## config.mk

```make
export PLATFORM = ihp-sg13g2
export DESIGN_NAME = rx_block_packer
export DESIGN_NICKNAME = d
export VERILOG_FILES = /design/src/rtl/aes_stream_pkg.sv /design/src/rtl/rx_idle_timer.sv /design/src/rtl/rx_block_packer.sv
export SDC_FILE = /design/constraint.sdc
export NUM_CORES = 1
export LEC_CHECK = 0
export BUFFER_PORTS_ARGS = -buffer_cell sg13g2_buf_2
export CAP_MARGIN = 20
export CORE_ASPECT_RATIO = 1.25
export CORE_MARGIN = 20
export CORE_UTILIZATION = 45
export CTS_CLUSTER_DIAMETER = 80
export DETAILED_ROUTE_END_ITERATION = 6
export GPL_TIMING_DRIVEN = 0
export PLACE_DENSITY = 0.61
export SYNTH_ARGS = -nofsm -noshare
export SYNTH_HDL_FRONTEND = slang
export SYNTH_SLANG_ARGS = --single-unit
```

## constraint.sdc

```tcl
create_clock -name clk -period 3.75 [get_ports clk]
set_input_delay 0.1875 -clock clk [delete_from_list [all_inputs] [get_ports clk]]
set_output_delay 0.1875 -clock clk [all_outputs]
set_load 0.02 [all_outputs]
```

## src/rtl/aes_stream_pkg.sv

```systemverilog
// Shared constants and drain FSM state for the AES byte/word stream blocks.
// Used by the receive packer and the output unpacker.
package aes_stream_pkg;

   localparam int BLOCK_BYTES     = 16;
   localparam int WORDS_PER_BLOCK = 4;
   localparam int BYTE_CNT_W      = $clog2(BLOCK_BYTES);

   typedef enum logic {
      D_IDLE,
      D_SEND
   } drain_state_t;

   // LSB of byte lane k within a word; lane 0 is the MSB byte.
   function automatic logic [4:0] lane_lsb(input logic [1:0] k);
      return 5'd24 - {k, 3'b000};
   endfunction

endpackage

```

## src/rtl/rx_idle_timer.sv

```systemverilog
// Inter-byte idle counter: cleared on demand, counts while running,
// saturates, and flags expiry on its last count.
module rx_idle_timer #(
   parameter int TIMEOUT_CLKS = 35000
) (
   input  logic clk,
   input  logic rst,
   input  logic clear,
   input  logic run,
   output logic expire
);

   localparam int W = $clog2(TIMEOUT_CLKS);

   logic [W-1:0] cnt;

   assign expire = run && (cnt == W'(TIMEOUT_CLKS - 1));

   // Idle count since the last accepted byte, saturating.
   always_ff @(posedge clk) begin
      if (rst || clear)
         cnt <= '0;
      else if (run && cnt != '1)
         cnt <= cnt + 1'b1;
   end

endmodule

```

## src/rtl/rx_block_packer.sv

```systemverilog
// Packs received bytes into 128-bit blocks held in two ping-pong banks
// and drains each full bank to the core as four 32-bit words.
module rx_block_packer
   import aes_stream_pkg::*;
#(
   parameter int TIMEOUT_CLKS = 35000
) (
   input  logic        clk,
   input  logic        rst,
   input  logic        rx_dv_in,
   input  logic [7:0]  rx_byte_in,
   input  logic        word_ready_in,
   output logic [31:0] word_out,
   output logic        word_valid_out,
   output logic        block_last_out,
   output logic        timeout_err_out,
   output logic        overrun_err_out,
   output logic        busy_out
);

   logic [31:0] bank [2][WORDS_PER_BLOCK];
   logic [1:0]  full;
   logic        fill_bank;
   logic        drain_bank;
   logic [BYTE_CNT_W-1:0] byte_cnt;
   logic [1:0]  word_cnt;
   logic        valid_q;
   drain_state_t state;

   logic xfer;
   logic free_now;
   logic target_free;
   logic accept;
   logic drop;
   logic fill_done;
   logic expire;
   logic to_fire;
   logic self_ready;
   logic other_ready;

   assign xfer     = valid_q && word_ready_in;
   assign free_now = xfer && (word_cnt == 2'd3);

   // A bank being freed on this edge may take a new byte.
   assign target_free = !full[fill_bank]
                     || (free_now && drain_bank == fill_bank);

   assign accept    = rx_dv_in && target_free;
   assign drop      = rx_dv_in && !target_free;
   assign fill_done = accept
                   && byte_cnt == BYTE_CNT_W'(BLOCK_BYTES - 1);

   // An accepted byte on the expiry cycle cancels the discard.
   assign to_fire = expire && !accept;

   assign self_ready  = full[drain_bank]
                     || (fill_done && fill_bank == drain_bank);
   assign other_ready = full[~drain_bank]
                     || (fill_done && fill_bank != drain_bank);

   rx_idle_timer #(
      .TIMEOUT_CLKS(TIMEOUT_CLKS)
   ) u_timer (
      .clk   (clk),
      .rst   (rst),
      .clear (accept || to_fire),
      .run   (byte_cnt != '0),
      .expire(expire)
   );

   // Bank RAM write; first byte of a word lands in its MSBs.
   always_ff @(posedge clk) begin
      if (accept)
         bank[fill_bank][byte_cnt[3:2]]
             [lane_lsb(byte_cnt[1:0]) +: 8] <= rx_byte_in;
   end

   // Fill side: byte position, bank select and error pulses.
   always_ff @(posedge clk) begin
      if (rst) begin
         byte_cnt        <= '0;
         fill_bank       <= 1'b0;
         overrun_err_out <= 1'b0;
         timeout_err_out <= 1'b0;
      end else begin
         overrun_err_out <= drop;
         timeout_err_out <= to_fire;
         if (accept) begin
            byte_cnt <= byte_cnt + 1'b1;
            if (fill_done)
               fill_bank <= ~fill_bank;
         end else if (to_fire) begin
            byte_cnt <= '0;
         end
      end
   end

   // Bank full flags: set by fill completion, cleared by last word.
   always_ff @(posedge clk) begin
      if (rst) begin
         full <= 2'b00;
      end else begin
         if (free_now)
            full[drain_bank] <= 1'b0;
         if (fill_done)
            full[fill_bank] <= 1'b1;
      end
   end

   // Drain FSM: presents words of the drain bank until word 3 moves.
   always_ff @(posedge clk) begin
      if (rst) begin
         state      <= D_IDLE;
         valid_q    <= 1'b0;
         word_cnt   <= 2'd0;
         drain_bank <= 1'b0;
      end else begin
         unique case (state)
            D_IDLE: begin
               if (self_ready) begin
                  state    <= D_SEND;
                  valid_q  <= 1'b1;
                  word_cnt <= 2'd0;
               end
            end
            D_SEND: begin
               if (xfer) begin
                  word_cnt <= word_cnt + 2'd1;
                  if (word_cnt == 2'd3) begin
                     drain_bank <= ~drain_bank;
                     if (!other_ready) begin
                        state   <= D_IDLE;
                        valid_q <= 1'b0;
                     end
                  end
               end
            end
            default: begin
               state   <= D_IDLE;
               valid_q <= 1'b0;
            end
         endcase
      end
   end

   assign word_valid_out = valid_q;
   assign word_out       = valid_q ? bank[drain_bank][word_cnt] : '0;
   assign block_last_out = valid_q && (word_cnt == 2'd3);
   assign busy_out       = (byte_cnt != '0) || (|full);

endmodule

```

==> run metrics, run 1 <==
sw frac=14.7%; Ant. Diodes=0; vias per inst=5.85; fmax=392 MHz; initial antenna violation count=0; Clock Skew=0.00598 ns; part of the power in registers=59.7%; fillers=2,881; CTS sink cnt=287; final number of hold-violating endpoints=0; unique cell type count in the Yosys netlist=36; CP delay by family, top=buffers and inverters; DR pass1 iterations=4; Root Buffer=buf_8; crit-path max cell delay=0.39 ns; combinational power share=3.0%; Slew HR=75.7%; Worst-Skew Late Latency=0.31 ns; TNS Setup=0 ns; Hold Crit Class=in2reg; row count=69; min Tclk post-route=2.55 ns; Placement Setup Slack=1.44 ns; Layout area overhead=18.8%; WP depth=9; critical-path maximum fanout=8; crit path DAT=2.36 ns; Reg2Reg Depth=10; Tcrit/Tclk final=68.1%; die height=306 µm; Placed Area=28,200 µm²; endpoints failing setup=0; fin worst setup slack=1.20 ns; clk buf depth=3; area of the die=77,300 µm²; Worst R2R Start=byte_cnt[0]$_SDFFE_PP0P_; vias=8,423; IO Pins=49; Clock transition at path regs=0.03 ns; reg2reg end=u_timer.cnt[10]$_SDFFE_PP0P_; worst slew pin tran=0.610 ns; unrepaired setup endpoints after global routing=false; Slew Limit Fails=0; max-fanout violation count=0; hold_buf cts=0; critical path's slowest cell=buf_1; Power Density=234 nW/µm²; Worst Setup EP=word_out[28]; Switching Power=0.00104 W; CTS resizes=0; DP Wirelength=35,200 µm; outcome=finished, final reports clean; # Taps=0; Design Area, Final=30,200 µm²; share of cells above drive strength 1=12.0%; Final Net Count=1,448; Worst setup EP type=output port; internal power=0.00602 W; type of origin of the critical path=register; MaxCap Viol Count=0; Setup CP Type=reg2out; VDD IR max=3.72 mV; routed len/inst=34.5 µm; syn avg cell area=24.9 µm²; DRC=0; Initial DRC Count=402; CP required=3.56 ns; Final GP Congestion=0.483; CTS tree=done; leakage=1750 nW; Cells after Synth=1,022; CP dominant cell by count=buf_1; #FFs+latches synth=287; H-tree depth=3; Clk pwr share=37.3%; warnings from Yosys=1; Post-CTS Setup Inserts=0; CP bufs+invs=6; Layout Utilization=54.7%; first-pass GRT wire length=72,400 µm; Initial Utilization=46.0%; Port Buffers=46; aggregate global-route resource usage=8.47%; number of buffers created by CTS=45; grt total ovfl=0; WL final=49,600 µm; Synth Cell Area=25,500 µm²; sequential area share after synthesis=55.2%; Antenna Nets Post-Route=0; CORE AREA=55,300 µm²; r2r setup slk=1.92 ns; Die Wd=253 µm; vias in the first global route=9,153; CP Cell Sequence=buf_4, buf_1, buf_1, buf_1, buf_1, mux4_1, mux2_1, and2_1, buf_2; largest net degree at the start of global routing=9; Setup crit start=word_cnt[1]$_SDFFE_PP0P_
[Yosys cell counts, drive strengths merged]
cell type	number	area, µm²
mux2	290	5260
buf	113	1140
or3	2	25.4
nand2b	3	27.2
nand3b	1	12.7
xnor2	8	116
nor2b	6	58.1
and3	2	25.4
a221oi	4	58.1
nand3	24	218
nor3	19	209
and4	2	29.0
nor2	37	316
mux4	64	2440
tiehi	1	7.26
nand4	13	142
a21oi	14	127
and2	74	671
nand2	20	156
nor4	5	87.1
xor2	4	58.1
or4	1	14.5
a21o	1	12.7
dfrbpq	287	14100
or2	2	18.1
o21ai	11	99.8
inv	14	76.2
[placed cells by master (no fill, tap or decap), drive strengths merged]
cell type	instances
mux2	290
dfrbpq	287
tiehi	287
buf	243
and2	74
mux4	64
nor2	37
nand3	24
nand2	20
nor3	19
inv	15
a21oi	14
nand4	13
o21ai	11
xnor2	8
nor2b	6
nor4	5
xor2	4
a221oi	4
nand2b	3
and3	2
or3	2
or2	2
and4	2
or4	1
nand3b	1
a21o	1
[cells by family (layout without fill, tap and decap cells)]
group / Yosys count / in the layout / synth area share, %
xor gates and xnor gates: 12 / 12 / 0.684
muxes: 354 / 354 / 30.2
buffers and inverters: 127 / 258 / 4.77
AOI/OAI and AO/OA: 30 / 30 / 1.17
DFF: 287 / 287 / 55.2
and+or+nand+nor: 211 / 211 / 7.89
other: 1 / 287 / 0.0285
[state kept, by name (all words and copies together), names as in the netlist, 2 cells and up, named ones only]
register,count
bank,256
u_timer.cnt,16
byte_cnt,4
full,2
word_cnt,2
[routing by layer]
layer / track usage [%] / wire length [µm] / vias up
Metal1: - / - / 4484
Metal2: 21.0 / 26100 / 3832
Metal3: 13.7 / 22200 / 107
Metal4: 0 / 1260 / 0
Metal5: 0 / 0 / -
[area by class of cell]
cell class / count / area, µm² / area share (%)
Tie cell: 287 / 2080 / 6.89
Multi-Input combinational cell: 607 / 10200 / 33.7
Clock inverter: 1 / 5.44 / 0.0180
Sequential cell: 287 / 14100 / 46.5
Clock buffer: 49 / 2030 / 6.70
Timing Repair Buffer: 81 / 671 / 2.22
Inverter: 14 / 76.2 / 0.252
Buffer: 113 / 1140 / 3.77
[worst min path at each step]
stage	start	end	slack [ns]	cells past startpoint
floorplan	u_timer.cnt[12]$_SDFFE_PP0P_	u_timer.cnt[12]$_SDFFE_PP0P_	0.28	2
global placement	bank[1][70]$_DFFE_PP_	bank[1][70]$_DFFE_PP_	0.31	1
detailed placement	bank[0][89]$_DFFE_PP_	bank[0][89]$_DFFE_PP_	0.31	1
CTS	word_ready_in	word_cnt[0]$_SDFFE_PP0P_	0.06	3
global route	word_ready_in	word_cnt[0]$_SDFFE_PP0P_	0.05	3
finish	word_ready_in	word_cnt[0]$_SDFFE_PP0P_	0.09	3
[per-stage QoR]
step | hold WS (ns) | instances | total power (W)
2_1_floorplan | 0.277 | 1308 | 0.00441
3_3_place_gp | 0.308 | 1354 | 0.00446
3_5_place_dp | 0.309 | 1389 | 0.00446
4_1_cts | 0.0631 | 1439 | 0.00709
5_1_grt | 0.0526 | 1439 | 0.00722
6_report | 0.0905 | 1439 | 0.00706
[worst reg2reg max path, delay by kind of cell (launching register included)]
family / cells / stage delay, ns
buffers and inverters: 5 / 0.63
DFF: 1 / 0.18
and+or+nand+nor: 5 / 0.89
[power groups by stage]
| stage | sequential (W) | clock, W | combinational [W] |
|---|---|---|---|
| floorplan | 0.00425 | 0 | 0.000161 |
| CTS | 0.00422 | 0.00266 | 0.000208 |
| finish | 0.00422 | 0.00263 | 0.000210 |
| detailed placement | 0.00425 | 0 | 0.000206 |
| global placement | 0.00425 | 0 | 0.000203 |
| global route | 0.00422 | 0.00277 | 0.000234 |
No activity file was read; power rests on OpenSTA's default activity.
==> run 2, diff against run 1 <==
--- a/config.mk
+++ b/config.mk
@@ -5,6 +5,7 @@
 export SDC_FILE = /design/constraint.sdc
 export NUM_CORES = 1
 export LEC_CHECK = 0
+export ABC_AREA = 1
 export BUFFER_PORTS_ARGS = -buffer_cell sg13g2_buf_2
 export CAP_MARGIN = 20
 export CORE_ASPECT_RATIO = 1.25
@@ -13,7 +14,7 @@
 export CTS_CLUSTER_DIAMETER = 80
 export DETAILED_ROUTE_END_ITERATION = 6
 export GPL_TIMING_DRIVEN = 0
-export PLACE_DENSITY = 0.61
+export PLACE_DENSITY = 0.64
 export SYNTH_ARGS = -nofsm -noshare
 export SYNTH_HDL_FRONTEND = slang
 export SYNTH_SLANG_ARGS = --single-unit
==> constraint.sdc (replaced) <==
create_clock -name clk -period 2.13 [get_ports clk]
set_input_delay 0.1065 -clock clk [delete_from_list [all_inputs] [get_ports clk]]
set_output_delay 0.1065 -clock clk [all_outputs]
set_load 0.02 [all_outputs]
==> run 2 against run 1 <==
Effect of this change:
- largest power group unchanged
- flip-flop and latch count is the same
- setup slack worse by 1.1 ns
- wire length up 35%
- via count up 52%
- clock power up 77%
==> run metrics, run 2 <==
count leader, synth=o21ai_1 (was mux2_1); Root Buffer=buf_8 (unchanged); Cells after Synth=1,641 (was 1,022); CP required=2.29 ns (was 3.56 ns); CP Cell Sequence=buf_2, buf_2, o21ai_1, nand2_2, nand2_2, inv_2, nand2_2, nor3_1, nand2_2, buf_4, buf_1, o21ai_1 (was buf_4, buf_1, buf_1, buf_1, buf_1, mux4_1, mux2_1, and2_1, buf_2); Largest register FFs=256 (unchanged); Worst-Skew Late Latency=0.31 ns (about the same); worst slew pin tran=0.346 ns (was 0.610 ns); Clock transition at path regs=0.03 ns (about the same); Layout Utilization=56.3% (was 54.7%); H-tree depth=3 (unchanged); Final Net Count=2,155 (was 1,448); grt total ovfl=0 (unchanged); Tcrit/Tclk final=95.8%; CTS tree=done (unchanged); WL final=67,200 µm (was 49,600 µm); Antenna Nets Post-Route=0 (unchanged); Synth Cell Area=25,500 µm² (about the same); die height=306 µm (about the same); Ant. Diodes=0 (unchanged); area taken by flip-flops and latches=14,100 µm² (unchanged); vias=12,800 (was 8,423); Design Area, Final=31,100 µm² (was 30,200 µm²); Hold Path Stages=5 (was 3); multi-input logic area=9900 µm² (was 10,200 µm²); clk buf depth=3 (unchanged); type of origin of the critical path=register (unchanged); Metal3 usage=17.9% (was 13.7%); critical-path maximum fanout=8 (unchanged); dominant cells by area after synthesis=dfrbpq_1 55%, o21ai_1 14%, nand2_1 9.4%, a21oi_1 2.9%, nor2_1 2.6% (was dfrbpq_1 55%, mux2_1 21%, mux4_1 9.6%, and2_1 2.6%, buf_1 1.7%); most frequent cells in the layout=387 x o21ai_1, 329 x nand2_1, 287 x dfrbpq_1, 287 x tiehi, 152 x buf_1 (was 290 x mux2_1, 287 x dfrbpq_1, 287 x tiehi); TNS Setup=0 ns (unchanged); CP delay by family, top=buffers and inverters (unchanged); # Taps=0 (unchanged); unique cell type count in the Yosys netlist=28 (was 36); warnings from Yosys=1 (unchanged); share of the synthesized area in the top cell type=55.2% (about the same); final number of hold-violating endpoints=0 (unchanged); IO Pins=49 (unchanged); CORE AREA=55,300 µm² (unchanged); number of buffers created by CTS=45 (unchanged); fillers=3,137 (was 2,881); crit-path max cell delay=0.21 ns (was 0.39 ns); #FFs+latches synth=287 (unchanged); Worst setup EP type=register (was output port); DP Wirelength=50,400 µm (was 35,200 µm); Die Wd=253 µm (about the same); largest net degree at the start of global routing=10 (was 9); initial antenna violation count=0 (unchanged); endpoints failing setup=0 (unchanged); sequential area share after synthesis=55.2% (about the same); Setup CP Type=reg2reg (was reg2out); Hold Crit Class=in2reg (unchanged); Slew Limit Fails=0 (unchanged); Initial DRC Count=1,030 (was 402); Final GP Congestion=0.491 (was 0.483); max-fanout violation count=0 (unchanged); Metal4 Use GR=0.884% (was 0%); Synth Flop Type=dfrbpq_1 (unchanged); VDD IR max=13.4 mV (was 3.72 mV); CTS sink cnt=287 (unchanged); row count=69 (unchanged); Clock Skew=0.00948 ns (was 0.00598 ns); Placement Setup Slack=-0.190 ns (was 1.44 ns); WP depth=12 (was 9); CP dominant cell by count=nand2_2 (was buf_1); Placed Area=28,500 µm² (was 28,200 µm²); Reg2Reg Depth=12 (was 10); area of the die=77,300 µm² (about the same); DRC=0 (unchanged); Initial Utilization=46.0% (about the same); MaxCap Viol Count=0 (unchanged); critical path's slowest cell=dfrbpq_1 (was buf_1); routed len/inst=31.3 µm (was 34.5 µm); Metal2 usage=27.2% (was 21.0%); share of cells above drive strength 1=11.2% (was 12.0%); fin worst setup slack=0.0899 ns (was 1.20 ns); aggregate global-route resource usage=11.2% (was 8.47%); vias per inst=5.98 (was 5.85); fmax=490 MHz; outcome=finished, final reports clean (unchanged); Port Buffers=39 (was 46); syn avg cell area=15.5 µm² (was 24.9 µm²); first-pass GRT wire length=96,400 µm (was 72,400 µm); DR pass1 iterations=4 (unchanged); crit path DAT=2.20 ns (was 2.36 ns); CP bufs+invs=5 (was 6); vias in the first global route=12,500 (was 9,153); Layout area overhead=22.3% (was 18.8%); hold slack=0.119 ns (was 0.0905 ns); Commonest cells post-synth=387 x o21ai_1, 331 x nand2_1, 287 x dfrbpq_1, 101 x inv_1, 90 x nor2_1 (was 290 x mux2_1, 287 x dfrbpq_1, 74 x and2_1, 64 x mux4_1, 60 x buf_1); gr busiest metal=Metal2 (unchanged); leakage=1650 nW (was 1750 nW); Power Density=399 nW/µm² (was 234 nW/µm²); Synth area leader=dfrbpq_1 (unchanged); min Tclk post-route=2.04 ns; Slew HR=86.2% (was 75.7%); commonest non-fill, non-tap cell in the layout=o21ai_1 (was mux2_1)
-- run 2: changes by cell type after synthesis, sizes merged, moves of 6 or more --
cell    delta
inv       +90
nor3      +31
nand3     +25
a21oi     +76
and2      -74
nor2      +58
mux2     -288
nand4      -6
buf        -7
nand2    +354
mux4      -64
nand2b    +61
o21ai    +376
-- run 2: worst reg2reg max path, stage delays in order (launching register included) --
cell and delay (ns):
dfrbpq_1 0.21, buf_2 0.14, buf_2 0.21, o21ai_1 0.11, nand2_2 0.07, nand2_2 0.07, inv_2 0.14, nand2_2 0.10
nor3_1 0.20, nand2_2 0.19, buf_4 0.13, buf_1 0.19, o21ai_1 0.14
-- run 2: what timing repair did --
| item | CTS | global route |
|---|---|---|
| endpoints found under the hold margin | 3 | 0 |
| resized for setup | 27 | 46 |
| pin swaps | 0 | 7 |
| setup buffers | 0 | 41 |
| endpoints found under the setup margin | 103 | 112 |
| hold buffers | 2 | 0 |
-- run 2: final timing paths --
| kind | slack (ns) | from | end |
|---|---|---|---|
| max | 0.09 | fill_bank$_SDFFE_PP0P_ | bank[0][43]$_DFFE_PP_ |
| max reg2reg | 0.09 | fill_bank$_SDFFE_PP0P_ | bank[0][43]$_DFFE_PP_ |
| min | 0.12 | word_ready_in | word_cnt[0]$_SDFFE_PP0P_ |
| min reg2reg | 0.28 | bank[0][81]$_DFFE_PP_ | bank[0][81]$_DFFE_PP_ |
-- run 2: cells by family (layout without fill, tap and decap cells) --
group	count (synthesis)	in the layout	synth area share, %
other	1	287	0.0285
muxes	2	2	0.143
AOI/OAI and AO/OA	483	483	17.5
xor gates and xnor gates	6	6	0.342
buffers and inverters	210	429	6.02
and+or+nand+nor	652	652	20.7
DFF	287	287	55.2
-- run 2: stage by stage --
| stage | instances | power, W |
|---|---|---|
| final | 2146 | 0.0124 |
| after floorplan | 1927 | 0.00772 |
| after CTS | 2104 | 0.0124 |
| after global routing | 2146 | 0.0127 |
| after detailed placement | 2052 | 0.00781 |
| after global placement | 1966 | 0.00780 |
-- run 2: area by class of cell --
type / instances / share of cell area [%]
sequential: 287 / 45.1
buffer: 106 / 3.13
clock inverter: 1 / 0.0175
timing repair buffer: 169 / 4.86
multi-input combinational: 1143 / 31.8
inverter: 104 / 1.85
clock buffer: 49 / 6.51
tie: 287 / 6.69
-- run 2: power by group --
| group | switching (W) | internal, W |
|---|---|---|
| clock | 0.00163 | 0.00303 |
| sequential | 0.0000302 | 0.00741 |
| combinational | 0.000244 | 0.0000871 |
-- run 2: metal layers --
layer / wire, µm / vias up / part of all wire (%)
Metal5: 4 / - / 0.0060
Metal4: 4020 / 2 / 6.0
Metal3: 29900 / 451 / 45
Metal2: 33200 / 5973 / 49
Metal1: - / 6397 / -
==> run 3, diff against run 2 <==
--- a/config.mk
+++ b/config.mk
@@ -8,13 +8,13 @@
 export ABC_AREA = 1
 export BUFFER_PORTS_ARGS = -buffer_cell sg13g2_buf_2
 export CAP_MARGIN = 20
-export CORE_ASPECT_RATIO = 1.25
+export CORE_ASPECT_RATIO = 0.7
 export CORE_MARGIN = 20
 export CORE_UTILIZATION = 45
 export CTS_CLUSTER_DIAMETER = 80
 export DETAILED_ROUTE_END_ITERATION = 6
 export GPL_TIMING_DRIVEN = 0
-export PLACE_DENSITY = 0.64
+export PLACE_DENSITY = 0.72
 export SYNTH_ARGS = -nofsm -noshare
 export SYNTH_HDL_FRONTEND = slang
 export SYNTH_SLANG_ARGS = --single-unit
==> run 3 against run 2 <==
Effect of this change:
- global-route usage increased by 0.28 points
- clock-buffer cell count is the same
- sequential share of layout area decreased by 0.063 points
- sequential power hardly changed
- highest routed layer unchanged
- combinational power is essentially flat
- critical path type unchanged
==> run metrics, run 3 (same netlist as run 2, synthesis figures left out) <==
Layout Utilization=57.0% (was 56.3%); Layout area overhead=22.5% (was 22.3%); Port Buffers=39 (unchanged); Setup crit start=word_cnt[0]$_SDFFE_PP0P_ (was fill_bank$_SDFFE_PP0P_); Hold Crit Class=in2reg (unchanged); CP required=2.25 ns (was 2.29 ns); vias in the first global route=12,700 (was 12,500); MaxCap Viol Count=0 (unchanged); critical-path maximum fanout=8 (unchanged); H-tree depth=3 (unchanged); row count=51 (was 69); Die Wd=324 µm (was 253 µm); CORE AREA=54,700 µm² (was 55,300 µm²); endpoints failing setup=0 (unchanged); aggregate global-route resource usage=11.5% (was 11.2%); IO Pins=49 (unchanged); share of cells above drive strength 1=10.9% (was 11.2%); die height=239 µm (was 306 µm); Slew HR=83.3% (was 86.2%); grt total ovfl=0 (unchanged); DP Wirelength=53,300 µm (was 50,400 µm); Setup CP Type=reg2reg (unchanged); hold_buf cts=0 (was 2); Root Buffer=buf_16 (was buf_8); leakage=1620 nW (was 1650 nW); Hold Path Stages=2 (was 5); commonest non-fill, non-tap cell in the layout=o21ai_1 (unchanged); type of origin of the critical path=register (unchanged); Reg2Reg Depth=12 (unchanged); launch point of the worst hold path=rst (was word_ready_in); Slew Limit Fails=0 (unchanged); clk buf depth=3 (unchanged); worst slew pin tran=0.418 ns (was 0.346 ns); routed len/inst=33.1 µm (was 31.3 µm); DRC=0 (unchanged); Placed Area=28,500 µm² (unchanged); number of buffers created by CTS=45 (unchanged); Power Density=411 nW/µm² (was 399 nW/µm²); initial antenna violation count=0 (unchanged); Initial DRC Count=853 (was 1,030); # Taps=0 (unchanged); Largest register FFs=256 (unchanged); Worst setup EP type=register (unchanged); Tcrit/Tclk final=96.3% (was 95.8%); Worst-Skew Late Latency=0.27 ns (was 0.31 ns); Clock Skew=0.00615 ns (was 0.00948 ns); Final Net Count=2,146 (was 2,155); outcome=finished, final reports clean (unchanged); Design Area, Final=31,200 µm² (was 31,100 µm²); Initial Utilization=46.5% (was 46.0%); min Tclk post-route=2.05 ns (was 2.04 ns); Worst R2R Start=word_cnt[0]$_SDFFE_PP0P_ (was fill_bank$_SDFFE_PP0P_); WL final=70,700 µm (was 67,200 µm); area of the die=77,500 µm² (was 77,300 µm²); Ant. Diodes=0 (unchanged); vias per inst=6.09 (was 5.98); largest net degree at the start of global routing=10 (unchanged); vias=13,000 (was 12,800); first-pass GRT wire length=99,700 µm (was 96,400 µm); VDD IR max=9.23 mV (was 13.4 mV); DR pass1 iterations=4 (unchanged); CTS sink cnt=287 (unchanged); max-fanout violation count=0 (unchanged); fmax=487 MHz (was 490 MHz); final number of hold-violating endpoints=0 (unchanged); Final GP Congestion=0.489 (was 0.491); most frequent cells in the layout=387 x o21ai_1, 331 x nand2_1, 287 x dfrbpq_1, 287 x tiehi, 147 x buf_1 (was 387 x o21ai_1, 329 x nand2_1, 287 x dfrbpq_1, 287 x tiehi, 152 x buf_1); Antenna Nets Post-Route=0 (unchanged); Clock transition at path regs=0.03 ns (about the same); crit path DAT=2.17 ns (was 2.20 ns); CTS tree=done (unchanged)
-- run 3: cell types whose count changed in the layout (fill, tap and decap cells not counted) --
cell / previous run / this run
nor2_2: 6 / 7
buf_8: 15 / 3
nor3_1: 43 / 46
inv_1: 100 / 101
nand2_2: 45 / 43
buf_4: 31 / 32
nor3_2: 7 / 4
buf_16: 40 / 49
dlygate4sd3_1: 2 / 0
inv_2: 5 / 4
nand2_1: 329 / 331
nor2_1: 89 / 88
buf_1: 152 / 147
-- run 3: final timing paths --
path / endpoint / slack, ns
min: state$_SDFF_PP0_ / 0.05
max: bank[0][14]$_DFFE_PP_ / 0.08
min reg2reg: bank[1][80]$_DFFE_PP_ / 0.28
max reg2reg: bank[0][14]$_DFFE_PP_ / 0.08
-- run 3: layout make-up --
cell class | instances | area, µm²
Fill cell | 3009 | 23500
Sequential cell | 287 | 14100
Multi-Input combinational cell | 1143 | 9880
Clock buffer | 49 | 2220
Tie cell | 287 | 2080
Timing Repair Buffer | 160 | 1380
Buffer | 106 | 983
Inverter | 104 | 573
Clock inverter | 1 | 5.44
-- run 3: worst max-delay path, stage by stage, from the launching register on --
cell and delay, ns:
dfrbpq_1 0.24, nand2_2 0.15, nor2_1 0.16, nand2_1 0.09, nand2_2 0.06, nand2_2 0.07
inv_2 0.13, nand2_2 0.10, nor2_1 0.17, nand2_2 0.21, buf_2 0.14, buf_1 0.21
o21ai_1 0.16
-- run 3: layer usage --
metal | share of wire (%) | global-route usage [%] | up-vias | wire length (µm)
Metal3 | 51 | 21.6 | 544 | 36200
Metal4 | 5.7 | 0.566 | 22 | 4050
Metal1 | - | - | 6360 | -
Metal2 | 43 | 24.1 | 6094 | 30200
Metal5 | 0.28 | 0 | - | 197
-- run 3: per-stage QoR --
stage / setup slack, ns / TNS [ns] / power [W] / hold slack (ns) / std cells
global placement: 0.211 / 0 / 0.00780 / 0.275 / 1966
floorplan: 0.741 / 0 / 0.00772 / 0.194 / 1927
detailed placement: -0.125 / -2.66 / 0.00781 / 0.278 / 2052
global route: -0.00255 / -0.00255 / 0.0130 / 0.0277 / 2137
CTS: 0.00397 / 0 / 0.0128 / 0.00668 / 2102
finish: 0.0782 / 0 / 0.0128 / 0.0457 / 2137
-- run 3: timing repair --
item	CTS	global route
setup endpoints to repair	82	84
gates resized for setup	19	36
pin swaps	0	6
setup buffers	0	34
-- run 3: where the power goes --
| group | switching [W] | internal [W] | total, W |
|---|---|---|---|
| logic | 0.000250 | 0.0000847 | 0.000335 |
| clock network | 0.00170 | 0.00335 | 0.00504 |
| registers | 0.0000306 | 0.00741 | 0.00744 |
| total | 0.00198 | 0.0108 | 0.0128 |
